File: config.mk
export PLATFORM = asap7
export DESIGN_NAME = gs_rx_slicer
export DESIGN_NICKNAME = d
export VERILOG_FILES = /design/src/rtl/gs_rx_slicer.sv
export SDC_FILE = /design/constraint.sdc
export NUM_CORES = 1
export LEC_CHECK = 0
export BUFFER_PORTS_ARGS = -buffer_cell BUFx4_ASAP7_75t_R
export CORE_MARGIN = 1.5
export CORE_UTILIZATION = 30
export CORNER = BC
export DETAILED_ROUTE_END_ITERATION = 10
export PLACE_DENSITY = 0.48
export SLEW_MARGIN = 0
export SYNTH_ARGS = -nofsm -noshare
export SYNTH_HDL_FRONTEND = slang
export SYNTH_SLANG_ARGS = --single-unit
File: constraint.sdc
# times in ps, capacitances in fF
create_clock -name clk -period 1060 [get_ports clk]
set_input_delay 159 -clock clk [delete_from_list [all_inputs] [get_ports clk]]
set_output_delay 159 -clock clk [all_outputs]
set_load 2 [all_outputs]
File: src/rtl/gs_rx_slicer.sv
// 4-ASK receive slicer: picks one sample phase per symbol, decides the symbol,
// reports the slicing error and tracks the decision threshold from mean |x|.
module gs_rx_slicer #(
    parameter logic [17:0] REF_INIT = 18'd65536,
    parameter int          ACC_LOG2 = 10
) (
    input  logic        clk,
    input  logic        reset,
    input  logic        clk_en,
    input  logic [17:0] x_in,
    input  logic [1:0]  phase_sel,
    output logic [1:0]  sym_out,
    output logic        sym_valid,
    output logic [17:0] err_out,
    output logic [17:0] ref_level,
    output logic        ref_update
);

    localparam int AW = ACC_LOG2 + 18;

    logic [1:0]          phase_q, phase_d;
    logic [ACC_LOG2-1:0] cnt_q, cnt_d;
    logic [AW-1:0]       acc_q, acc_d;
    logic [1:0]          sym_q, sym_d;
    logic                valid_q;
    logic [17:0]         err_q, err_d;
    logic [17:0]         ref_q, ref_d;
    logic                upd_q, upd_d;

    logic                decide;
    logic signed [18:0]  x19, ref19;
    logic signed [19:0]  ref20, ref3, ideal, diff;
    logic [17:0]         mag;
    logic [AW-1:0]       acc_sum;
    logic                last_sym;

    assign decide   = clk_en && (phase_q == phase_sel);
    assign x19      = {x_in[17], x_in};
    assign ref19    = {1'b0, ref_q};
    assign ref20    = {2'b00, ref_q};
    assign ref3     = ref20 + (ref20 <<< 1);
    assign last_sym = (cnt_q == {ACC_LOG2{1'b1}});
    assign acc_sum  = acc_q + {{ACC_LOG2{1'b0}}, mag};

    always_comb begin
        sym_d = 2'b00;
        if (x19 >= ref19)
            sym_d = 2'b11;
        else if (!x_in[17])
            sym_d = 2'b10;
        else if (x19 >= -ref19)
            sym_d = 2'b01;

        // Negative levels are shifted after negation, so odd thresholds round toward -inf.
        unique case (sym_d)
            2'b11:   ideal = ref3 >>> 1;
            2'b10:   ideal = ref20 >>> 1;
            2'b01:   ideal = (-ref20) >>> 1;
            default: ideal = (-ref3) >>> 1;
        endcase

        diff = {{2{x_in[17]}}, x_in} - ideal;
        if (diff > 20'sd131071)
            err_d = 18'h1FFFF;
        else if (diff < -20'sd131072)
            err_d = 18'h20000;
        else
            err_d = diff[17:0];

        if (x_in == 18'h20000)
            mag = 18'h1FFFF;
        else if (x_in[17])
            mag = -x_in;
        else
            mag = x_in;
    end

    always_comb begin
        phase_d = phase_q;
        cnt_d   = cnt_q;
        acc_d   = acc_q;
        ref_d   = ref_q;
        upd_d   = 1'b0;
        if (clk_en)
            phase_d = phase_q + 2'd1;
        if (decide) begin
            cnt_d = cnt_q + {{(ACC_LOG2-1){1'b0}}, 1'b1};
            if (last_sym) begin
                ref_d = acc_sum[AW-1:ACC_LOG2];
                acc_d = '0;
                upd_d = 1'b1;
            end else begin
                acc_d = acc_sum;
            end
        end
    end

    always_ff @(posedge clk or posedge reset) begin
        if (reset) begin
            phase_q <= 2'd0;
            cnt_q   <= '0;
            acc_q   <= '0;
            sym_q   <= 2'b00;
            valid_q <= 1'b0;
            err_q   <= 18'd0;
            ref_q   <= REF_INIT;
            upd_q   <= 1'b0;
        end else begin
            phase_q <= phase_d;
            cnt_q   <= cnt_d;
            acc_q   <= acc_d;
            ref_q   <= ref_d;
            upd_q   <= upd_d;
            valid_q <= decide;
            if (decide) begin
                sym_q <= sym_d;
                err_q <= err_d;
            end
        end
    end

    assign sym_out    = sym_q;
    assign sym_valid  = valid_q;
    assign err_out    = err_q;
    assign ref_level  = ref_q;
    assign ref_update = upd_q;

endmodule
==> Word-level counts from Yosys, hierarchy flattened <==
Index checks and enable logic that the tools add are counted.
{ "word_totals": {"register_bits": 80, "input_bits": 23, "out_inout_bits": 40, "elab_cells": 40} }
{ "classes": {"n_addsub": 9, "n_lt_le_gt_ge": 4, "eq_ne": 6, "muxes": 11, "reduce_logical": 2} }
{ "op_table": {"columns": ["op", "count"], "rows": [
  ["two-way mux 18 bit", 4],
  ["case mux 20 bit (3 select lines)", 1],
  [">= comparator 18 x 19 -> 1 bit", 2],
  ["adder 28 x 18 -> 28 bit", 1],
  ["two-way mux 28 bit", 1],
  ["adder 18 x 19 -> 20 bit", 1],
  ["> comparator 20 x 18 -> 1 bit (second input constant)", 1],
  ["less-than comparator 20 x 18 -> 1 bit (second input constant)", 1],
  ["negator 18 -> 20 bit", 1],
  ["negator 20 bit", 1],
  ["subtractor 20 bit", 1],
  ["negator 18 -> 19 bit", 1],
  ["== test 18 bit (second input constant)", 1],
  ["negator 18 bit", 1],
  ["adder 10 x 1 -> 10 bit (second input constant)", 1],
  ["== test 10 bit (second input constant)", 1],
  ["== test 2 bit (second input constant)", 2],
  ["two-way mux 2 bit", 2],
  ["two-way mux 1 bit", 3],
  ["adder 2 x 1 -> 2 bit (second input constant)", 1],
  ["== test 2 x 1 -> 1 bit (second input constant)", 1],
  ["== test 2 bit", 1],
  ["AND reduction 2 bit", 1],
  ["logical AND 1 bit", 1]
]} }

==> Logic depth before layout (Yosys ltp) <==
Gate-level depths: netlist of run 1.
{ "logic_depth": {"depth_word": 11, "mapped_depth": 30} }

==> Least setup slack after synthesis of run 1 <==
OpenSTA, ideal clock, no wires.
{ "synth_path": {"path_kind": "input -> register", "start": "input port x_in[1]", "end": "register ref_q[16] (netlist: ref_level[16])", "setup_ps": 15.3, "arrival_time_ps": 858.4, "required_time_ps": 1044.7, "path_slack_ps": 186.3, "stages": 30, "n_path_buf": 3, "path_cell_list": "BUFx6f OR4x2 OR5x1 OR5x1 BUFx3 BUFx2 AND2x2 NOR2x1 FAx1 MAJx2 MAJx2 INVx1 FAx1 OA211x2 OA22x2 MAJx2 MAJx2 AO221x1 OA211x2 MAJx2 MAJx2 MAJx2 MAJx2 OR3x2 OR4x1 OR4x2 OR2x6 AND2x2 OR3x1 OAI21x1"} }
{ "synth_between": {"elab_chain_len": 4, "elab_cells_between_ends": 5} }
{ "synth_lines": {"columns": ["element", "line", "text"], "rows": [
  ["from (decl)", "10", "input logic [17:0] x_in,"],
  ["negator 18 bit", "73", "mag = -x_in;"],
  ["two-way mux 18 bit", "72", "else if (x_in[17])"],
  ["two-way mux 18 bit (*)", "70", "if (x_in == 18'h20000)"],
  ["adder 28 x 18 -> 28 bit (*)", "43", "assign acc_sum = acc_q + {{ACC_LOG2{1'b0}}, mag};"],
  ["to (signal assigned)", "112", "ref_q <= ref_d;"],
  ["to (decl)", "27", "logic [17:0] ref_q, ref_d;"]
]} }
Every way passes the cells marked *; elsewhere a longest branch is shown, timed or not.
A chain may end at the register's enable or synchronous reset.

==> Worst setup path after layout of run 1 <==
{ "layout_path": {"start": "input port x_in[17]", "end": "register ref_q[16] (netlist: ref_level[16])"} }
The elaborated chain is that of the path after synthesis.

==> impl_metrics.ini, run 1 <==
[status]
status = finished clean

[sta]
tns_ps = 0
finClkSkew_ps = 5.252
slew_violations = 0
period_share_pct = 83.83
worst_pin_slew_ps = 158.2
hold_violations = 0
maxSlewHeadroom_pct = 50.55
final-setup-viol-count = 0
finalCriticalPeriod_ps = 888.6
rsz0062_at_grt = false
fmax_mhz = 1125

[setup_path]
critPathCaptureType = flip-flop
reg2reg_from = ref_level[1]
crit_fanout = 34
critPathMaxStageDelay_ps = 48
slowest_stage = INVx1
critPathLaunchType = input pin
critPathCapture = ref_level[16]
rr_endpoint = err_out[16]
r2r_setup_slack_ps = 289
crit_start = x_in[17]
r2r_cells = 25
arrival_ps = 917
path_common_cell = MAJx2
worstPathRequired_ps = 1089
worstSetupPathType = in2reg

[layout]
drive_above_1_share_pct = 40.22
final_nets = 1202
area_growth_pct = 8.943
diodes = 0
utilization_pct = 33.10
fill_cells = 2219

[die]
die_h_um = 24.30
start_util_pct = 30.38
io_pins = 63
die_x_um = 24.30
core_area_um2 = 448.1
die_area_um2 = 590.6
rows = 78

[clock_tree]
clk_latency_ps = 46
cts_made_buffers = 9
cts_resized = 0
root_buffer = BUFx8
cts_num_sinks = 80
clockBufferDepth = 2
post-cts-setup-buffer-count = 0
cts_hold_buf = 0
cts_tree = built
clkTransAtPathRegs_ps = 15
htreeDepth = 3

[synthesis]
postSynthCellCount = 1087
synth_top_area_cell = DFFASRHQNx1
synth_flop_cell = DFFASRHQNx1
yosysSeqAreaShare_pct = 22.28
synth.distinct_cells = 45
synthTopCellsByArea = DFFASRHQNx1, XNOR2x2, AO21x1
syn_area_per_cell_um2 = 0.1252
ys_seq_elements = 80
syn_area_um2 = 136.1
yosysWarnings = 1
synth_top_area_share_pct = 22.28
yosysMostFrequentCell = INVx1
async_reset_ff_share_pct = 100.0
synthTopCellsByCount = INVx1, XNOR2x2, AO21x1, DFFASRHQNx1, OA21x2

[detailed_routing]
vias_per_cell = 7.821
wirelength_um = 3565
drc = 0
vias = 10420
dr.pass1.iters = 4
ant_nets = 0
wl_per_cell_um = 2.676
drt_iter0_drc = 232

[run]
maxCapViolCount = 0

[grt]
grt_first_pass_wirelength_um = 5328
grt_overflow = 0
grt.total_usage_pct = 7.179
grt_pass1_vias = 9149
grt_max_degree = 51

[placed_design]
io_buffers = 62
gp_congestion = 0.5667
hpwl_um = 2706

[power]
max-vdd-ir-drop_uv = 2211
p_total_w = 0.001255
p_leak_nw = 92.87
power.density_nw_per_um2 = 8462

[min_path]
min_path_type = reg2reg
-- how the worst min path moves through the flow --
stage	start	depth (start not counted)	slack [ps]	to
3_5_place_dp	acc_q[17]	1	45	acc_q[17]
6_report	acc_q[15]	1	46	acc_q[15]
5_1_grt	acc_q[17]	1	47	acc_q[17]
4_1_cts	acc_q[15]	1	46	acc_q[15]
2_1_floorplan	acc_q[13]	1	43	acc_q[13]
3_3_place_gp	acc_q[15]	1	45	acc_q[15]
-- per-stage QoR --
| step | worst slack, ps | cells | cell area, um2 | hold WS [ps] |
|---|---|---|---|---|
| floorplan | 186.3 | 1166 | 139.6 | 43.33 |
| global placement | 148.6 | 1316 | 145.5 | 44.67 |
| detailed placement | 139.4 | 1316 | 145.5 | 45.40 |
| CTS | 187.1 | 1332 | 148.3 | 45.80 |
| global route | 155.4 | 1332 | 148.3 | 46.65 |
| finish | 171.4 | 1332 | 148.3 | 45.67 |
-- routing by layer --
metal  vias up  routed length [um]  GRT usage [%]
M2        6097                1529          16.98
M7           -                   0              0
M6           0                   0              0
M3         384                1760          14.52
M5           0                  95          1.781
M4          56                 179          1.613
M1        3881                   -              -
-- cells in the final DEF, fill, tap and decap left out, types with 3 or more instances in the layout --
| master | Yosys | routed |
|---|---|---|
| AOI21x1 | 23 | 23 |
| AO31x2 | 5 | 5 |
| BUFx8 | 0 | 10 |
| OR3x1 | 44 | 43 |
| OAI21x1 | 24 | 24 |
| AO32x1 | 7 | 7 |
| AO21x1 | 89 | 89 |
| MAJx2 | 37 | 37 |
| INVx1 | 114 | 113 |
| AND2x2 | 48 | 48 |
| OR4x1 | 8 | 8 |
| AO211x2 | 4 | 4 |
| NOR2x1 | 27 | 27 |
| AOI22x1 | 6 | 6 |
| AO221x1 | 14 | 14 |
| BUFx3 | 1 | 4 |
| AND3x1 | 51 | 51 |
| OAI22x1 | 15 | 15 |
| AND4x1 | 20 | 20 |
| AOI211x1 | 6 | 6 |
| AO22x1 | 13 | 13 |
| AND5x1 | 9 | 9 |
| OR5x1 | 3 | 3 |
| FAx1 | 8 | 8 |
| OA21x2 | 71 | 71 |
| BUFx4 | 0 | 62 |
| XOR2x2 | 31 | 31 |
| OA211x2 | 34 | 34 |
| OR2x2 | 32 | 32 |
| OA22x2 | 13 | 13 |
| TIEHIx1 | 1 | 80 |
| OA222x2 | 3 | 3 |
| NAND3x1 | 6 | 6 |
| DFFASRHQNx1 | 80 | 80 |
| NAND2x1 | 52 | 52 |
| AOI221x1 | 3 | 3 |
| XNOR2x2 | 102 | 102 |
-- cells by family after synthesis --
logic type,Yosys count,synth area share (%)
AOI/OAI and AO/OA,335,28.78
and+or+nand+nor,306,20.77
buffers and inverters,186,7.583
xor gates and xnor gates,134,15.80
DFF,80,22.28
adders and majority gates,45,4.766
other,1,0.03213
-- state kept, by name (all words and copies together) (netlist names) --
name and flops:
ref_level 18, err_out 18, cnt_q 10, acc_q 28
phase_q 2, sym_out 2, sym_valid 1, ref_update 1
-- critical path, delay by kind of cell --
family / cells / cell delay [ps]
buffers and inverters: 4 / 109
AO/OA/AOI/OAI: 5 / 108
AND/OR/NAND/NOR: 10 / 288
adder cells (fa/ha/maj): 10 / 219
-- power breakdown --
| part | switching (W) | internal (W) |
|---|---|---|
| sequential | 0.0000784 | 0.000174 |
| combinational | 0.000400 | 0.000497 |
| clock | 0.0000473 | 0.0000579 |
| total | 0.000526 | 0.000729 |
-- final cells by class --
cell class                 count  area (um2)  area share, %
clock inverter                 4      0.5832         0.3932
sequential                    80       30.33          20.45
inverter                     114       5.001          3.372
multi-input combinational    820       95.46          64.36
tie                           80       3.499          2.359
clock buffer                  12       2.216          1.494
tap                          156       4.549          3.067
timing repair buffer          66       6.678          4.503
(Power assumes the default switching activity.)
==> run 2: changes to the inputs <==
--- a/config.mk
+++ b/config.mk
@@ -10,7 +10,7 @@
 export CORE_UTILIZATION = 30
 export CORNER = BC
 export DETAILED_ROUTE_END_ITERATION = 10
-export PLACE_DENSITY = 0.48
+export PLACE_DENSITY = 0.5
 export SLEW_MARGIN = 0
 export SYNTH_ARGS = -nofsm -noshare
 export SYNTH_HDL_FRONTEND = slang
==> constraint.sdc (replaced) <==
# times in ps, capacitances in fF
create_clock -name clk -period 780 [get_ports clk]
set_input_delay 117 -clock clk [delete_from_list [all_inputs] [get_ports clk]]
set_output_delay 117 -clock clk [all_outputs]
set_load 2 [all_outputs]
==> run 2 against run 1 <==
First-iteration DRC count is 21% lower. Highest routed layer unchanged. Sequential power is 19% higher. Critical path depth is 1 lower. Setup slack worse by 120 ps. Non-clock buffer count is 33 higher. Cell count is 2.5% higher. Design area is 2.1% higher. Clock power is 26% higher. Combinational power is 40% higher. Die area stayed put. Sequential share of layout area is 0.42 points lower.
==> impl_metrics.ini, run 2 (synthesis gave the netlist of run 1 again) <==
[clock_tree]
clockBufferDepth = 2
root_buffer = BUFx8
cts_resized = 0
clk_latency_ps = 44
cts_hold_buf = 0
cts_made_buffers = 9
clkTransAtPathRegs_ps = 14
cts_tree = built
cts_num_sinks = 80
post-cts-setup-buffer-count = 0
htreeDepth = 3

[sta]
final-setup-viol-count = 0
slew_violations = 0
maxSlewHeadroom_pct = 38.94
period_share_pct = 93.06
worst_hold_slack_ps = 45.58
fmax_mhz = 1378
worst_pin_slew_ps = 195.4
rsz0062_at_grt = false
finalCriticalPeriod_ps = 725.9
finClkSkew_ps = 2.940
hold_violations = 0

[power]
p_leak_nw = 96.14
p_total_w = 0.001697
max-vdd-ir-drop_uv = 3260
power.density_nw_per_um2 = 11210

[grt]
grt_pass1_vias = 9291
grt_max_degree = 48
grt_first_pass_wirelength_um = 5199
grt_overflow = 0
grt.total_usage_pct = 7.009

[die]
rows = 78
core_area_um2 = 448.1
die_area_um2 = 590.6
io_pins = 63
die_h_um = 24.30
die_x_um = 24.30
start_util_pct = 30.38

[placed_design]
dpl_cell_area_um2 = 148.6
hpwl_um = 2701
gp_congestion = 0.5601
io_buffers = 62

[layout]
top_register = acc_q
fill_cells = 2237
final_nets = 1235
largest_reg_flops = 28
utilization_pct = 33.79
layout_common_cells = INVx1, XNOR2x2, AO21x1
fin_area_um2 = 151.4
drive_above_1_share_pct = 42.02
area_growth_pct = 11.21
final_common_cell = INVx1
diodes = 0

[setup_path]
r2r_setup_slack_ps = 88
worstPathRequired_ps = 809
critPathCapture = ref_level[17]
critPathLaunchType = input pin
r2r_cells = 26
reg2reg_from = ref_level[4]
arrival_ps = 755
crit_start = x_in[2]
rr_endpoint = err_out[16]
worstSetupPathType = in2reg
critPathCaptureType = flip-flop
crit_fanout = 4

[detailed_routing]
ant_nets = 0
drc = 0
dr.pass1.iters = 4
wl_per_cell_um = 2.536
vias_per_cell = 7.576
drt_iter0_drc = 184
vias = 10340
wirelength_um = 3461

[status]
status = finished clean

[run]
maxCapViolCount = 0

[min_path]
min_path_type = reg2reg
holdCritStartpoint = acc_q[14]
==> run 2: where the power goes <==
group	total (W)	switching (W)	internal, W
registers	0.000301	0.0000649	0.000236
clock network	0.000132	0.0000653	0.0000667
logic	0.00126	0.000577	0.000687
total	0.00170	0.000707	0.000990
==> run 2: layout make-up <==
cell class	count	area [um2]	share of cell area (%)
Multi-Input combinational cell	820	95.62	63.15
Sequential cell	80	30.33	20.03
Timing Repair Buffer	99	9.564	6.317
Inverter	114	5.016	3.313
Tap cell	156	4.549	3.005
Tie cell	80	3.499	2.311
Clock buffer	10	1.808	1.194
Clock inverter	6	1.021	0.6741
==> run 2: worst max-delay path, cell delays in order <==
cell     delay [ps]
BUFx4            16
OR4x2            32
OR5x1            41
OR5x1            35
BUFx3            18
OAI21x1           9
FAx1             24
MAJx2            26
MAJx2            21
INVx2             8
FAx1             17
AO32x1           28
OA22x2           22
MAJx2            22
MAJx2            21
AO221x1          27
OA211x2          27
MAJx2            23
MAJx2            22
MAJx2            21
MAJx2            22
OR3x2            25
OR4x1            27
OR4x2            32
BUFx3            17
OR3x1            26
XNOR2x1          10
AO21x1           14
==> run 2: how the worst min path moves through the flow <==
stage / end / slack, ps / cells past startpoint
after floorplan: acc_q[13] / 43 / 1
after CTS: acc_q[15] / 46 / 1
after detailed placement: acc_q[15] / 46 / 1
after global routing: acc_q[15] / 47 / 1
final: acc_q[14] / 46 / 1
after global placement: acc_q[15] / 45 / 1
==> run 2: per-stage QoR <==
| stage | setup slack [ps] | setup TNS, ps | instances |
|---|---|---|---|
| after floorplan | -19.95 | -39.70 | 1166 |
| after global placement | 16.45 | 0 | 1349 |
| after detailed placement | 11.10 | 0 | 1349 |
| after CTS | 57.96 | 0 | 1365 |
| after global routing | 41.42 | 0 | 1365 |
| final | 54.13 | 0 | 1365 |
==> run 2: metal layers <==
| metal | up-vias | wire (um) | GRT usage (%) |
|---|---|---|---|
| M6 | 0 | 0 | 0 |
| M7 | - | 0 | 0 |
| M5 | 0 | 66 | 1.316 |
| M1 | 3947 | - | - |
| M3 | 369 | 1745 | 14.79 |
| M4 | 48 | 182 | 1.476 |
| M2 | 5977 | 1466 | 16.30 |
==> run 3: changes to the inputs <==
--- a/config.mk
+++ b/config.mk
@@ -10,7 +10,7 @@
 export CORE_UTILIZATION = 30
 export CORNER = BC
 export DETAILED_ROUTE_END_ITERATION = 10
-export PLACE_DENSITY = 0.5
+export PLACE_DENSITY = 0.48
 export SLEW_MARGIN = 0
 export SYNTH_ARGS = -nofsm -noshare
 export SYNTH_HDL_FRONTEND = slang
==> constraint.sdc (replaced) <==
# times in ps, capacitances in fF
create_clock -name clk -period 809 [get_ports clk]
set_input_delay 121.35 -clock clk [delete_from_list [all_inputs] [get_ports clk]]
set_output_delay 121.35 -clock clk [all_outputs]
set_load 2 [all_outputs]
==> run 3 against run 2 <==
Utilization down 0.23 points. Count of clock-buffer cells in the layout is 1 higher. Setup slack gained 0.57 ps. Largest power group unchanged. Sequential cell count stayed put. Via count up 0.69%. Sequential share of layout area up 0.14 points. First-iteration DRC count up 4.9%. Global-route usage about the same. Design area shrank 0.69%.
==> impl_metrics.ini, run 3 (synthesis gave the netlist of run 1 again) <==
[status]
status = finished clean

[setup_path]
crit_start = x_in[2]
rr_endpoint = err_out[16]
worstSetupPathType = in2reg
critPathCaptureType = flip-flop
worstPathRequired_ps = 837
critPathLaunchType = input pin
r2r_setup_slack_ps = 106
r2r_cells = 25
arrival_ps = 782
reg2reg_from = ref_level[10]
crit_fanout = 18

[sta]
rsz0062_at_grt = false
finalCriticalPeriod_ps = 754.3
maxSlewHeadroom_pct = 50.81
slew_violations = 0
fmax_mhz = 1326
worst_pin_slew_ps = 157.4
hold_violations = 0
period_share_pct = 93.24
finClkSkew_ps = 3.057
final-setup-viol-count = 0
tns_ps = 0

[layout]
fill_cells = 2224
area_growth_pct = 10.44
largest_reg_flops = 28
drive_above_1_share_pct = 41.58
top_register = acc_q
final_common_cell = INVx1
final_cells = 1356
final_nets = 1226
diodes = 0
layout_common_cells = INVx1, XNOR2x2, AO21x1

[placed_design]
hpwl_um = 2713
placed_cells = 1340
io_buffers = 62
gp_congestion = 0.5645

[grt]
use_m2_pct = 16.87
grt.busiest_layer = M2
grt_use_m4_pct = 1.482
m3_usage_pct = 14.33
grt_max_degree = 58
grt_overflow = 0
grt.total_usage_pct = 7.010
grt_pass1_vias = 9060
grt_first_pass_wirelength_um = 5214

[detailed_routing]
wl_m4_um = 186
dr.pass1.iters = 4
ant_nets = 0
drc = 0
wl_m2_um = 1527
wl_m3_um = 1716
vias = 10410
wl_per_cell_um = 2.574
wirelength_um = 3491
drt_iter0_drc = 193
vias_per_cell = 7.678

[clock_tree]
cts_tree = built
clockBufferDepth = 2
post-cts-setup-buffer-count = 0
cts_num_sinks = 80
cts_resized = 0
clkTransAtPathRegs_ps = 14
htreeDepth = 3
clk_latency_ps = 44
cts_made_buffers = 9
root_buffer = BUFx8
cts_hold_buf = 0

[min_path]
min_delay_path_depth = 1
min_path_type = reg2reg
hold_end = acc_q[14]
holdCritStartpoint = acc_q[14]

[die]
die_area_um2 = 590.6
die_h_um = 24.30
start_util_pct = 30.38
die_x_um = 24.30
io_pins = 63
rows = 78
core_area_um2 = 448.1

[power]
power.density_nw_per_um2 = 10830
p_leak_nw = 95.25
max-vdd-ir-drop_uv = 2858

[run]
maxCapViolCount = 0
==> run 3: changes by cell type in the layout (fill, tap and decap cells not counted), sizes merged <==
cell     before  now
BUF         109  101
CKINVDC       2    1
==> run 3: through the flow <==
stage,utilization (%),cell area (um2),total power [W],hold slack [ps],worst slack (ps)
global placement,33.00,147.9,0.001511,44.84,15.68
global route,33.55,150.3,0.001694,47.00,39.77
detailed placement,33.00,147.9,0.001513,45.23,11.68
CTS,33.55,150.3,0.001637,45.43,58.33
finish,33.55,150.3,0.001628,45.15,54.70
floorplan,-,139.8,0.001362,43.33,4.343
==> run 3: how the worst max path moves through the flow <==
stage / endpoint / slack [ps] / cells after the start
6_report: ref_level[16] / 55 / 28
5_1_grt: ref_level[16] / 40 / 28
4_1_cts: ref_level[16] / 58 / 28
3_5_place_dp: ref_level[16] / 12 / 28
3_3_place_gp: ref_level[16] / 16 / 28
2_1_floorplan: ref_level[16] / 4 / 30
==> run 3: layout make-up <==
type | instances | area (um2) | area share [%]
timing repair buffer | 90 | 8.894 | 5.915
clock inverter | 5 | 0.6707 | 0.4461
multi-input combinational | 820 | 95.57 | 63.57
tap | 156 | 4.549 | 3.026
clock buffer | 11 | 1.823 | 1.212
tie | 80 | 3.499 | 2.327
inverter | 114 | 5.016 | 3.336
sequential | 80 | 30.33 | 20.17
==> run 3: per-layer routing <==
| layer | vias up | part of all wire [%] |
|---|---|---|
| M6 | 0 | 0 |
| M4 | 51 | 5.3 |
| M7 | - | 0 |
| M1 | 3929 | - |
| M5 | 0 | 1.7 |
| M3 | 410 | 49 |
| M2 | 6022 | 44 |
==> run 3: report_power, final <==
group          leakage, nW  switching, W  total (W)  internal [W]
sequential            9.24     0.0000746   0.000302      0.000228
clock                 1.92     0.0000607   0.000122     0.0000616
combinational         84.1      0.000544    0.00120      0.000659
total                 95.3      0.000680    0.00163      0.000948
==> run 3: worst max-delay path, stage by stage <==
cell	delay [ps]
BUFx4	16
OR4x2	33
OR5x1	42
OR5x1	37
BUFx6f	22
OAI21x1	12
FAx1	23
MAJx2	26
MAJx2	21
INVx2	7
FAx1	17
AO32x1	28
OA22x2	21
MAJx2	22
MAJx2	21
AO221x1	27
OA211x2	28
MAJx2	23
MAJx2	22
MAJx2	21
MAJx2	22
OR3x2	32
OR4x1	29
OR4x2	37
OR2x6	23
AND2x2	15
OR3x1	22
OAI21x1	6
